==> config.mk <==
export PLATFORM = ihp-sg13g2
export DESIGN_NAME = i2c_reg_bank
export DESIGN_NICKNAME = d
export VERILOG_FILES = /design/src/rtl/i2c_pkg.sv /design/src/rtl/rise_detect.sv /design/src/rtl/i2c_reg_bank.sv
export SDC_FILE = /design/constraint.sdc
export NUM_CORES = 1
export LEC_CHECK = 0
export ABC_AREA = 1
export BUFFER_PORTS_ARGS = -buffer_cell sg13g2_buf_4
export CORE_ASPECT_RATIO = 1.1
export CORE_MARGIN = 25
export CORE_UTILIZATION = 30
export CTS_CLUSTER_DIAMETER = 100
export DETAILED_ROUTE_END_ITERATION = 8
export GPL_TIMING_DRIVEN = 1
export MAX_ROUTING_LAYER = Metal4
export PLACE_DENSITY = 0.48
export SYNTH_ARGS = -nofsm -noshare
export SYNTH_HDL_FRONTEND = slang
export SYNTH_SLANG_ARGS = --single-unit
==> constraint.sdc <==
create_clock -name clk -period 2.5 [get_ports clk]
set_clock_uncertainty 0.1 [all_clocks]
set_input_delay 0.125 -clock clk [delete_from_list [all_inputs] [get_ports clk]]
set_output_delay 0.125 -clock clk [all_outputs]
set_load 0.01 [all_outputs]
==> src/rtl/i2c_pkg.sv <==
// Shared I2C definitions used by the slave receiver and its register-bank consumer.
// Contents:
//   state_e     register-bank protocol states
//   BYTE_W      width of one I2C data byte
//   SLAVE_ADDR  7-bit I2C slave address answered by this design
package i2c_pkg;

    localparam int unsigned BYTE_W = 8;

    localparam logic [6:0] SLAVE_ADDR = 7'h69;

    typedef enum logic [1:0] {
        IDLE = 2'd0,
        PTR  = 2'd1,
        DATA = 2'd2,
        DROP = 2'd3
    } state_e;

endpackage

==> src/rtl/rise_detect.sv <==
// Single-bit registered rising-edge detector.
// Ports:
//   clk    system clock
//   reset  asynchronous active-high reset (history clears to 0)
//   sig    level input
//   rise   high for the cycle in which sig is 1 and was 0 at the previous edge
module rise_detect (
    input  logic clk,
    input  logic reset,
    input  logic sig,
    output logic rise
);

    logic sig_q;

    always_ff @(posedge clk or posedge reset) begin
        if (reset) begin
            sig_q <= 1'b0;
        end else begin
            sig_q <= sig;
        end
    end

    assign rise = sig & ~sig_q;

endmodule

==> src/rtl/i2c_reg_bank.sv <==
// Write-only I2C register bank. The first byte after START selects a register; the
// following bytes are written starting at that register.
// Configuration macro: I2C_REG_AUTOINC_EN -- when defined the pointer advances
// (mod NUM_REGS) after every data write; otherwise it is held.
// Ports:
//   clk, reset    clock and asynchronous active-high reset
//   data_i        received byte, stable while data_valid_i is high
//   data_valid_i  byte-valid level; its rising edge marks a new byte
//   start_i       START / repeated START level (edge-detected)
//   stop_i        STOP level (sampled directly)
//   regs_o        flattened registers, register k at [8k+7:8k]
//   wr_strobe_o   one-cycle pulse after each register write
//   wr_addr_o     index written, valid with wr_strobe_o
//   ptr_err_o     sticky out-of-range pointer flag
module i2c_reg_bank
    import i2c_pkg::*;
#(
    parameter int unsigned        NUM_REGS  = 8,
    parameter int unsigned        PTR_W     = 3,
    parameter logic [BYTE_W-1:0]  RESET_VAL = 8'h00
) (
    input  logic                       clk,
    input  logic                       reset,
    input  logic [BYTE_W-1:0]          data_i,
    input  logic                       data_valid_i,
    input  logic                       start_i,
    input  logic                       stop_i,
    output logic [NUM_REGS*BYTE_W-1:0] regs_o,
    output logic                       wr_strobe_o,
    output logic [PTR_W-1:0]           wr_addr_o,
    output logic                       ptr_err_o
);

    localparam logic [PTR_W-1:0] PTR_LAST = PTR_W'(NUM_REGS - 1);

    logic byte_ev;
    logic start_ev;

    rise_detect u_dv_rise (
        .clk   (clk),
        .reset (reset),
        .sig   (data_valid_i),
        .rise  (byte_ev)
    );

    rise_detect u_start_rise (
        .clk   (clk),
        .reset (reset),
        .sig   (start_i),
        .rise  (start_ev)
    );

    state_e            state_q, state_d;
    logic [PTR_W-1:0]  ptr_q, ptr_d;
    logic [BYTE_W-1:0] regs_q [NUM_REGS];
    logic [BYTE_W-1:0] regs_d [NUM_REGS];
    logic              strobe_q, strobe_d;
    logic [PTR_W-1:0]  waddr_q, waddr_d;
    logic              err_q, err_d;

    always_comb begin
        state_d  = state_q;
        ptr_d    = ptr_q;
        regs_d   = regs_q;
        strobe_d = 1'b0;
        waddr_d  = waddr_q;
        err_d    = err_q;

        if (start_ev) begin
            // A byte landing in the same cycle as START is discarded.
            state_d = PTR;
        end else begin
            if (byte_ev) begin
                unique case (state_q)
                    PTR: begin
                        if (32'(data_i) < NUM_REGS) begin
                            ptr_d   = data_i[PTR_W-1:0];
                            state_d = DATA;
                        end else begin
                            err_d   = 1'b1;
                            state_d = DROP;
                        end
                    end
                    DATA: begin
                        regs_d[ptr_q] = data_i;
                        strobe_d      = 1'b1;
                        waddr_d       = ptr_q;
`ifdef I2C_REG_AUTOINC_EN
                        ptr_d = (ptr_q == PTR_LAST) ? '0 : ptr_q + 1'b1;
`endif
                    end
                    IDLE, DROP: begin
                    end
                    default: begin
                    end
                endcase
            end
            // A byte coinciding with STOP is still processed above.
            if (stop_i) begin
                state_d = IDLE;
            end
        end
    end

    always_ff @(posedge clk or posedge reset) begin
        if (reset) begin
            state_q  <= IDLE;
            ptr_q    <= '0;
            strobe_q <= 1'b0;
            waddr_q  <= '0;
            err_q    <= 1'b0;
            for (int k = 0; k < int'(NUM_REGS); k++) begin
                regs_q[k] <= RESET_VAL;
            end
        end else begin
            state_q  <= state_d;
            ptr_q    <= ptr_d;
            strobe_q <= strobe_d;
            waddr_q  <= waddr_d;
            err_q    <= err_d;
            regs_q   <= regs_d;
        end
    end

    for (genvar k = 0; k < int'(NUM_REGS); k++) begin : g_flat
        assign regs_o[k*BYTE_W +: BYTE_W] = regs_q[k];
    end

    assign wr_strobe_o = strobe_q;
    assign wr_addr_o   = waddr_q;
    assign ptr_err_o   = err_q;

endmodule

# Word level (Yosys, flattened, before mapping)
# Index checks and enable logic that the tools add are counted.
# totals
register_bits	76
in_bits	13
output_inout_bits	69
word_cells	45
# classes
magnitude_cmp	3
eq_ne	2
n_mux	11
bitwise	7
reduce_logical	7
# ops
cell	count
$bwmux 64	1
$demux 8 s3	1
$lt 8x4->1 const B	1
$mux 2	4
$mux 8	1
$reduce_and 4->1	2
$reduce_bool 3->1	2
$ge 4x4->1 const B	1
$lt 4x1->1 const B	1
$mux 1	4
$not 1->1	4
$not 3->4	1
$reduce_and 3->1	1
$and 1x1->1	2
$eq 2x1->1 const B	1
$eq 2x2->1 const B	1
$reduce_and 2->1	1
$logic_and 1x1->1	1

# Logic depth before layout (Yosys ltp)
# Gate-level depths: netlist (run 1).
# logic_depth
depth_word	6
ltp_mapped	7
depth_no_buf	7

# Hierarchy
# A second synthesis (run 1) with hierarchy kept.
# unflattened
hier_cells	356
area_unflattened_um2	6172.6
# modules_own_cells
module	instances	cells_per_inst	area_per_inst_um2
i2c_reg_bank	1	348	6027.4
rise_detect	2	4	72.6

# Worst setup path before layout (run 1)
# OpenSTA, ideal clock, no wires.
# synth_timing
kind	reg-to-reg
start	reg ptr_q[0]
end	reg regs_q (netlist bit regs_o[12])
setup_time_ns	0.118
arrival_time_ns	0.806
t_required_ns	2.282
path_slack_ns	1.476
stages_incl_launch_ff	6
n_path_buf	1
period_less_slack_ns	1.024
cell_sequence	dfrbpq_1 inv_1 nor3_2 buf_8 nand3_1 nand2_1
# synth_between
elab_chain_len	6
elab_cells_between_ends	7
classes_between	order compare (2); mux (3); bitwise (1); reduce/logical (1)
# synth_lines
element	line_no	rtl
start, declared	i2c_reg_bank.sv:54	logic [PTR_W-1:0] ptr_q, ptr_d;
start signal, assigned	i2c_reg_bank.sv:117	ptr_q <= ptr_d;
$not 3->4 (not written as such) *	i2c_reg_bank.sv:85	regs_d[ptr_q] = data_i;
$ge 4x4->1 (not written as such) or $lt 4x1->1 (tied branches)	i2c_reg_bank.sv:85	
$logic_and 1x1->1 (not written as such)	i2c_reg_bank.sv:85	
$mux 8 (not written as such)	i2c_reg_bank.sv:85	
$demux 8 s3 *	i2c_reg_bank.sv:85	
$bwmux 64 *	i2c_reg_bank.sv:85	
end signal, assigned	i2c_reg_bank.sv:121	regs_q <= regs_d;
end, declared	i2c_reg_bank.sv:55	logic [BYTE_W-1:0] regs_q [NUM_REGS];
# Mark *: on every way between the ends. The rest lies on a longest branch, timed or not.
# A chain may end at the register's enable or synchronous reset.

# Final worst setup path (run 1)
# layout_timing
start	in data_valid_i
end	reg regs_q (netlist bit regs_o[45])
# layout_between
elab_chain_len	2
# layout_lines
element	line_no	rtl
start, declared	i2c_reg_bank.sv:25	input logic data_valid_i,
$and 1x1->1	rise_detect.sv:24	assign rise = sig & ~sig_q;
$reduce_and 3->1 (no source line)	n/a	
# No other way between the ends.

==> results of run 1 <==
## synth_stat cells, drive strengths merged (2+ instances only)
master | n | share of area, %
buf | 27 | 5.4
dfrbpq | 76 | 61
inv | 12 | 1.2
nand2 | 144 | 17
nand2b | 4 | 0.59
nand3 | 68 | 10
nand4 | 8 | 1.4
nor2 | 8 | 1.2
nor2b | 2 | 0.36
nor3 | 3 | 0.68
o21ai | 2 | 0.30
## worst register-to-register path, delay by kind of cell, from the launching register on
family / cells / stage delay (ps)
AND/OR/NAND/NOR: 3 / 430
flip-flops: 1 / 260
buffers and inverters: 3 / 530
## metal layers
layer   up-vias  track usage [%]
Metal4        0                0
Metal1     1453                -
Metal5        -                -
Metal2     1240            14.19
Metal3       17            8.510
## worst paths after layout
check | to | slack (ps) | cells past startpoint
worst max-delay path | regs_o[45] | 1030 | 8
worst min-delay path | regs_o[31] | 120 | 4
worst max register to register | regs_o[27] | 1070 | 6
worst min register to register | regs_o[42] | 190 | 2
max in group asynchronous | regs_o[7] | 1590 | 4
min in group asynchronous | ptr_q[2] | 130 | 2
## power breakdown
group,internal (mW),switching (mW)
Sequential,1.69,0.0167
Combinational,0.0646,0.0819
Clock,0.961,0.400
## cells by family after synthesis
kind of cell,Yosys count,synth area share (%)
flops,76,60.87
compound gates,5,0.8300
simple gates,237,31.71
buf+inv,39,6.586
## cell type report
type	count	share of cell area (%)
multi-input cells	242	24.57
clock inverters	4	0.2688
repair buffers	124	19.04
inverters	12	0.8961
flip-flops and latches	76	45.97
clock buffers	17	9.252
## flip-flops by register name, summed over array words and instances, names as in the netlist
name	count
u_start_rise.sig_q	1
wr_addr_o	3
regs_o	64
wr_strobe_o	1
ptr_q	3
state_q	2
ptr_err_o	1
u_dv_rise.sig_q	1
## through the flow
stage / instance area (um^2) / hold WS (ps) / power (mW) / cells / setup slack [ps]
2_1_floorplan: 6116 / 57.23 / 1.791 / 357 / 746.0
3_3_place_gp: 7230 / 127.2 / 1.869 / 448 / 1065
3_5_place_dp: 7230 / 127.8 / 1.871 / 448 / 1056
4_1_cts: 8099 / 106.0 / 3.246 / 475 / 1054
5_1_grt: 8099 / 132.1 / 3.306 / 475 / 875.5
6_report: 8099 / 121.9 / 3.219 / 475 / 1030
==> flow_summary_export.csv, run 1 <==
group,metric,value,unit
synthesis,synth.avg_cell_area,17.13,um^2
clock_tree,postCtsSetupRepairBufs,0,
clock_tree,cts.sinks,76,
floorplanning,io_pins,82,
sta,maxSlewHeadroom,77.79,%
sta,slew_viol_final,0,
routing,drt-metal2-wl,8073,um
clock_tree,clockRootBuffer,"buf_8",
layout,fillers,1259,
routing,dr.pass1.iters,4,
routing,drt-wirelength-per-cell,30.80,um
layout,multi_input_area,1990,um^2
worst_setup_path,r2r_start,"ptr_q[0]",
sta,fmax,680.3,MHz
routing,drtAntennaViolNets,0,
floorplanning,die_x,186.1,um
run_status,status,"finished, violations left",
floorplanning,design.die.area,37180,um^2
layout,final_nets,486,
sta,tightest_slew,556.9,ps
worst_setup_path,slowest_delay,500,ps
run_status,violations,"max-fanout violations",
floorplanning,die_y,199.8,um
worst_setup_path,endpoint_kind,"flop",
clock_tree,clkTransAtPathRegs,30,ps
floorplanning,n_tap_cell,0,
clock_tree,numCtsBuffers,17,
grt,grt_pass1_wl,21920,um
synthesis,ys_seq_area_share,60.87,%
routing,metal3WireLength,6424,um
synthesis,syn_area,6116,um^2
clock_tree,h-tree-depth,4,
worst_setup_path,critPathMostFrequentCell,"nand2_1",
sta,hold_viol_final,0,
layout,final_common_cell,"nand2_1",
floorplanning,core,19950,um^2
layout,fin_util,40.59,%
sta,setup_viol,0,
worst_setup_path,worstPathArrival,1540,ps
routing,dr_wl_metal4,130,um
grt,gr-total-overflow,0,
worst_setup_path,crit_chain,"dlygate4sd3_1 -> buf_4 -> nand2_1 -> nor2_2 -> buf_1 -> nand4_1 -> nand2_1 -> nand2_1",
synthesis,synthCells,357,
floorplanning,start_util,30.65,%
routing,routed-via-count,2710,
grt,antenna_found_initial,0,
synthesis,syn_nets,370,
floorplanning,row_count,39,
layout,diodes,0,
worst_setup_path,crit_start,"data_valid_i",
hold_path,min_path_type,"primary input to flop",
power_and_ir_drop,p_per_area,397.4,nW/um^2
routing,dr.max_layer_used,"Metal4",
sta,drv_fanout,1,
routing,drt-initial-drc-count,105,
routing,via_per_inst,5.705,
sta,rsz0062_at_grt,"no",
layout,area_growth,32.42,%
layout,layout-drive-gt1-share,24.00,%
synthesis,yosysWarnings,1,
grt,grtUsageTotal,7.647,%
routing,wirelength,14630,um
place,gp_congestion,0.6267,
clock_tree,clock_latency,290,ps
clock_tree,post_cts_resize_count,0,
worst_setup_path,crit_buf_inv,3,
worst_setup_path,cp.required,2570,ps
grt,grt_max_degree,17,
synthesis,ys.flop_type,"dfrbpq_1",
sta,totalNegativeSetupSlack,0,ps
grt,first_global_vias,2977,
worst_setup_path,crit_family,"simple AND/OR/NAND/NOR gates",
worst_setup_path,crit_fanout,8,
worst_setup_path,critPathLaunchType,"primary input",
clock_tree,ctsHoldBuffers,6,
layout,final_cell_mix,"140 x nand2_1, 81 x buf_4, 76 x dfrbpq_1, 68 x nand3_1, 37 x buf_1",
layout,register_area,3723,um^2
worst_setup_path,critPathKind,"primary input to flop",
place,io_buffers,81,
clock_tree,cts_buffer_depth,2,
worst_setup_path,worst_path_max_delay_cell,"nand4_1",
run,max-cap-violations,0,
place,dp_hpwl,11320,um
sta,post-route-min-period,1470,ps
synthesis,synthDistinctLibCells,21,
sta,period_share,58.80,%
power_and_ir_drop,leakagePower,792.7,nW
routing,drc,0,
power_and_ir_drop,ir_worst_vdd,3859,uV
hold_path,hp-start,"data_i[7]",
clock_tree,cts_tree,"done",
synthesis,synth_seq_cells,76,
Power figures use the tool's default switching activity.
==> inputs of run 2 (changes only) <==
--- a/config.mk
+++ b/config.mk
@@ -5,7 +5,7 @@
 export SDC_FILE = /design/constraint.sdc
 export NUM_CORES = 1
 export LEC_CHECK = 0
-export ABC_AREA = 1
+export ABC_AREA = 0
 export BUFFER_PORTS_ARGS = -buffer_cell sg13g2_buf_4
 export CORE_ASPECT_RATIO = 1.1
 export CORE_MARGIN = 25
@@ -14,7 +14,7 @@
 export DETAILED_ROUTE_END_ITERATION = 8
 export GPL_TIMING_DRIVEN = 1
 export MAX_ROUTING_LAYER = Metal4
-export PLACE_DENSITY = 0.48
+export PLACE_DENSITY = 0.49
 export SYNTH_ARGS = -nofsm -noshare
 export SYNTH_HDL_FRONTEND = slang
 export SYNTH_SLANG_ARGS = --single-unit
==> constraint.sdc (replaced) <==
create_clock -name clk -period 1.4 [get_ports clk]
set_clock_uncertainty 0.1 [all_clocks]
set_input_delay 0.07 -clock clk [delete_from_list [all_inputs] [get_ports clk]]
set_output_delay 0.07 -clock clk [all_outputs]
set_load 0.01 [all_outputs]
==> run 2 against run 1 <==
Net effect: the run still ends with max-fanout violations unresolved; clock power increased by 6%; hold slack got worse by 95 ps; final area shrank 9.3%; first-iteration DRC count fell by 46%; worst setup slack got worse by 930 ps; sequential power increased by 78%; clock-buffer cell count did not move; register-to-register slack worse by 970 ps; sequential share of layout area increased by 4.7 points; highest routed layer unchanged.
==> flow_summary_export.csv, run 2 <==
group,metric,value,unit
run_status,status,"finished, violations left",
run_status,violations,"max-fanout violations",
routing,drt-initial-drc-count,57,
sta,slew_viol_final,0,
worst_setup_path,endpoint_kind,"flop",
synthesis,synthDistinctLibCells,22,
sta,post-route-min-period,1295,ps
power_and_ir_drop,p_per_area,639.9,nW/um^2
grt,grt_pass1_wl,17360,um
worst_setup_path,crit_chain,"nor2b_2 -> nand4_1 -> buf_1 -> nor2_2 -> mux2_1",
clock_tree,cts.sinks,76,
synthesis,syn_area,5414,um^2
clock_tree,numCtsBuffers,17,
layout,final_common_cell,"buf_4",
grt,first_global_vias,2221,
floorplanning,die_y,190.9,um
worst_setup_path,critPathKind,"flop to flop",
synthesis,ys.flop_type,"dfrbpq_1",
floorplanning,design.die.area,34000,um^2
layout,largest_reg_flops,64,
sta,rsz0062_at_grt,"no",
layout,final_cell_mix,"83 x buf_4, 76 x dfrbpq_1, 67 x mux2_1, 20 x buf_1, 16 x buf_8",
layout,diodes,0,
grt,gr-total-overflow,0,
power_and_ir_drop,leakagePower,683.0,nW
sta,setup_viol,0,
clock_tree,post_cts_resize_count,0,
sta,totalNegativeSetupSlack,0,ps
place,gp_congestion,0.6433,
run,max-cap-violations,0,
sta,layout_setup_ws,104.6,ps
sta,hold_viol_final,0,
synthesis,yosysWarnings,1,
grt,antenna_found_initial,0,
sta,drv_fanout,1,
synthesis,synth.top_cell.area_share,68.77,%
place,post-place-ws,70.18,ps
floorplanning,die_x,178.1,um
synthesis,synth.avg_cell_area,28.80,um^2
sta,fmax,772.0,MHz
sta,period_share,92.53,%
grt,grt_max_degree,17,
place,io_buffers,81,
worst_setup_path,critPathLaunchType,"flop",
place,placed_area,6753,um^2
worst_setup_path,crit_fanout,8,
layout,fillers,1010,
routing,routed-via-count,1878,
worst_setup_path,slowest_delay,260,ps
layout,postLayoutCellArea,7345,um^2
synthesis,synth_seq_cells,76,
clock_tree,clock_latency,330,ps
routing,wirelength,11880,um
grt,grtUsageTotal,6.854,%
worst_setup_path,cp.required,1510,ps
clock_tree,cts_tree,"done",
sta,maxSlewHeadroom,89.47,%
synthesis,synth.largest_area_cell,"dfrbpq_1",
layout,fin_util,42.43,%
worst_setup_path,worst_path_max_delay_cell,"nor2_2",
worst_setup_path,crit_start,"state_q[1]",
layout,area_growth,35.66,%
synthesis,syn_nets,201,
hold_path,hp-start,"data_i[7]",
floorplanning,io_pins,82,
routing,drc,0,
sta,tightest_slew,264.0,ps
layout,final_nets,333,
place,dp_hpwl,8982,um
clock_tree,clkTransAtPathRegs,30,ps
layout,layout-drive-gt1-share,38.51,%
routing,via_per_inst,5.832,
synthesis,ys_seq_area_share,68.77,%
hold_path,min_path_type,"primary input to flop",
floorplanning,core,17310,um^2
floorplanning,row_count,36,
floorplanning,start_util,31.28,%
clock_tree,cts_buffer_depth,2,
power_and_ir_drop,p_total,4.700,mW
power_and_ir_drop,ir_worst_vdd,5910,uV
routing,drtAntennaViolNets,0,
synthesis,synth_common_cells,"76 x dfrbpq_1, 67 x mux2_1, 7 x buf_1",
synthesis,synthCells,188,
routing,dr.pass1.iters,4,
clock_tree,clockRootBuffer,"buf_4",
synthesis,yosysMostFrequentCell,"dfrbpq_1",
clock_tree,h-tree-depth,4,
floorplanning,n_tap_cell,0,
worst_setup_path,worstPathArrival,1410,ps
routing,drt-wirelength-per-cell,36.90,um
worst_setup_path,r2r_start,"state_q[1]",
synthesis,synth.area.top_cells,"dfrbpq_1 69%, mux2_1 22%, nor3_2 1.2%",
-- run 2: final timing paths --
check | end | slack [ps] | cells after the start
worst max-delay path | regs_o[25] | 100 | 5
worst min-delay path | regs_o[55] | 30 | 3
worst max register to register | regs_o[25] | 100 | 5
worst min register to register | ptr_err_o | 200 | 1
max in group asynchronous | regs_o[39] | 430 | 5
min in group asynchronous | regs_o[41] | 310 | 3
-- run 2: what timing repair did --
item / 4_1_cts / 5_1_grt
endpoints found under the hold margin: 13 / 0
hold buffers: 10 / 0
setup buffers: 0 / 1
endpoints found under the setup margin: 0 / 20
-- run 2: layout make-up --
cell class                      count  area (um^2)  share of cell area [%]
Clock buffer                       17        391.9                   5.336
Clock inverter                      4        21.77                  0.2964
Timing Repair Buffer              123         1598                   21.76
Inverter                            4        23.59                  0.3211
Multi-Input combinational cell     98         1586                   21.59
Sequential cell                    76         3723                   50.69
-- run 2: through the flow --
| stage | hold WS [ps] | cells |
|---|---|---|
| 2_1_floorplan | 2.230 | 188 |
| 3_3_place_gp | 71.01 | 290 |
| 3_5_place_dp | 71.69 | 290 |
| 4_1_cts | 27.28 | 321 |
| 5_1_grt | 41.47 | 322 |
| 6_report | 26.64 | 322 |
-- run 2: critical path, delay by kind of cell (launching register included) --
family	cells	cell delay [ps]
buf+inv	1	170
flops	1	200
mux	1	220
simple gates	3	490
-- run 2: cell families (layout without fill, tap and decap cells) --
family	after synthesis	count (layout)	share of synthesized area (%)
compound gates	4	4	0.7373
mux	69	69	23.19
simple gates	25	25	5.362
flops	76	76	68.77
buf+inv	14	148	1.944
-- run 2: metal layers --
layer	vias to the layer above	routed length (um)	track usage, %
Metal1	991	-	-
Metal2	879	6042	11.32
Metal3	8	5822	8.713
Metal4	0	16	0
Metal5	-	0	-
-- run 2: power breakdown --
part	switching, mW	internal (mW)
combinational	0.101	0.119
clock	0.569	0.869
sequential	0.0301	3.01
==> inputs of run 3 (changes only) <==
==> constraint.sdc (replaced) <==
create_clock -name clk -period 1.4 [get_ports clk]
set_clock_uncertainty 0.1 [all_clocks]
set_input_delay 0.28 -clock clk [delete_from_list [all_inputs] [get_ports clk]]
set_output_delay 0.28 -clock clk [all_outputs]
set_load 0.01 [all_outputs]
==> run 3 against run 2 <==
Net effect: the run still ends with max-fanout violations unresolved; critical path type is now primary input to flop; clock-buffer cell count did not move; cell count fell by 0.31%; largest cell class unchanged; critical endpoint is now regs_o[24]; hold slack improved by 9.2 ps; final area rose by 0.77%; non-clock buffer count fell by 1; clock power barely moved; first-iteration DRC count rose by 37%; register-to-register slack improved by 130 ps; worst setup slack got worse by 56 ps.
==> flow_summary_export.csv, run 3 (same netlist as run 2, synthesis figures left out) <==
group,metric,value,unit
sta,setup_viol,0,
layout,largest_reg_flops,64,
power_and_ir_drop,pwr-share-comb,4.5,%
worst_setup_path,critPathLaunchType,"primary input",
floorplanning,start_util,31.28,%
grt,antenna_found_initial,0,
run_status,status,"finished, violations left",
worst_setup_path,endpoint_kind,"flop",
sta,hold_viol_final,0,
clock_tree,cts_buffer_depth,2,
routing,drtAntennaViolNets,0,
sta,totalNegativeSetupSlack,0,ps
worst_setup_path,cp.required,1510,ps
floorplanning,io_pins,82,
hold_path,min_path_type,"primary input to flop",
sta,drv_fanout,1,
power_and_ir_drop,leakagePower,681.9,nW
worst_setup_path,critPathKind,"primary input to flop",
routing,drt-wirelength-per-cell,36.23,um
floorplanning,n_tap_cell,0,
sta,post-route-min-period,1351,ps
grt,grt_pass1_wl,17340,um
layout,fillers,1008,
sta,slew_viol_final,0,
grt,use_metal4,0,%
routing,dr.pass1.iters,3,
layout,multi_input_area,1586,um^2
clock_tree,cts.sinks,76,
power_and_ir_drop,clkPwrFrac,30.6,%
place,gp_congestion,0.6428,
layout,register_area,3723,um^2
worst_setup_path,crit_fanout,5,
grt,first_global_vias,2168,
grt,grt_util_metal3,8.630,%
layout,diodes,0,
grt,gr-total-overflow,0,
floorplanning,row_count,36,
power_and_ir_drop,switching_share,14.77,%
clock_tree,clock_latency,340,ps
clock_tree,clockRootBuffer,"buf_4",
sta,maxSlewHeadroom,90.47,%
clock_tree,numCtsBuffers,17,
layout,final_cell_mix,"84 x buf_4, 76 x dfrbpq_1, 67 x mux2_1, 24 x buf_8, 23 x buf_1",
grt,grt_max_degree,17,
floorplanning,die_x,178.1,um
power_and_ir_drop,internal-power,3.995,mW
clock_tree,clkTransAtPathRegs,30,ps
sta,fmax,740.1,MHz
power_and_ir_drop,pwr-share-seq,64.9,%
floorplanning,die_y,190.9,um
power_and_ir_drop,switching_power,692.3,uW
layout,layout-drive-gt1-share,39.56,%
floorplanning,design.die.area,34000,um^2
clock_tree,h-tree-depth,4,
sta,rsz0062_at_grt,"no",
power_and_ir_drop,p_total,4.688,mW
run_status,violations,"max-fanout violations",
sta,tightest_slew,238.9,ps
floorplanning,core,17310,um^2
sta,period_share,96.52,%
routing,drt-initial-drc-count,78,
clock_tree,cts_tree,"done",
layout,final_nets,332,
routing,via_per_inst,5.564,
place,dp_hpwl,9108,um
grt,busiest_layer,"Metal2",
worst_setup_path,worstPathArrival,1470,ps
routing,wirelength,11630,um
routing,drc,0,
routing,routed-via-count,1786,
run,max-cap-violations,0,
layout,final_common_cell,"buf_4",
grt,metal2_usage,11.34,%
power_and_ir_drop,p_per_area,633.4,nW/um^2
clock_tree,post_cts_resize_count,0,
layout,area_growth,36.70,%
power_and_ir_drop,ir_worst_vdd,6520,uV
place,io_buffers,81,
grt,grtUsageTotal,6.826,%
-- run 3: changes by cell type in the layout (fill, tap and decap cells not counted) --
| cell | change |
|---|---|
| buf_8 | +8 |
| dlygate4sd3_1 | -7 |
| buf_2 | -6 |
| buf_1 | +3 |
| buf_4 | +1 |
-- run 3: timing repair --
action / CTS / global route
hold endpoints to repair: 3 / 0
hold buffers: 3 / 0
setup buffers: 0 / 0
-- run 3: area by class of cell --
| cell class | instances | area share [%] |
|---|---|---|
| clock buffers | 17 | 5.295 |
| clock inverters | 4 | 0.2942 |
| inverters | 4 | 0.3187 |
| multi-input cells | 98 | 21.43 |
| flip-flops and latches | 76 | 50.31 |
| repair buffers | 122 | 22.36 |
-- run 3: path summary, 6_finish.rpt --
check | slack [ps] | startpoint | to | cells past startpoint
worst max-delay path | 50 | data_valid_i | regs_o[24] | 8
worst min-delay path | 40 | data_i[2] | regs_o[10] | 2
worst max register to register | 230 | state_q[1] | regs_o[24] | 6
worst min register to register | 190 | ptr_err_o | ptr_err_o | 1
max in group asynchronous | 680 | reset | regs_o[34] | 4
min in group asynchronous | 250 | reset | regs_o[8] | 3
-- run 3: power groups by stage --
stage,sequential [mW],clock (mW),combinational [mW]
global route,3.04,1.56,0.238
detailed placement,3.07,0,0.215
global placement,3.07,0,0.214
CTS,3.04,1.47,0.222
finish,3.04,1.43,0.213
floorplan,3.07,0,0.0783
-- run 3: per-layer routing --
metal | part of all wire, % | routed length (um) | vias to the layer above
Metal5 | 0 | 0 | -
Metal4 | 0.11 | 13 | 0
Metal3 | 48 | 5623 | 4
Metal2 | 52 | 5993 | 787
Metal1 | - | - | 995
-- run 3: worst max-delay path, stage by stage --
cell and delay, ps:
dlygate4sd3_1 350, buf_4 90, nor2b_2 120, nand4_1 110
buf_2 140, nor2_2 90, buf_1 110, mux2_1 160
-- run 3: through the flow --
step	hold WS (ps)	std cells	instance area, um^2	setup WS (ps)	util, %
floorplan	184.7	188	5416	69.81	-
global placement	190.9	297	6938	76.87	40.08
detailed placement	182.2	297	6938	66.67	40.08
CTS	24.60	321	7401	48.34	42.76
global route	5.434	321	7401	7.477	42.76
finish	35.88	321	7401	48.78	42.76
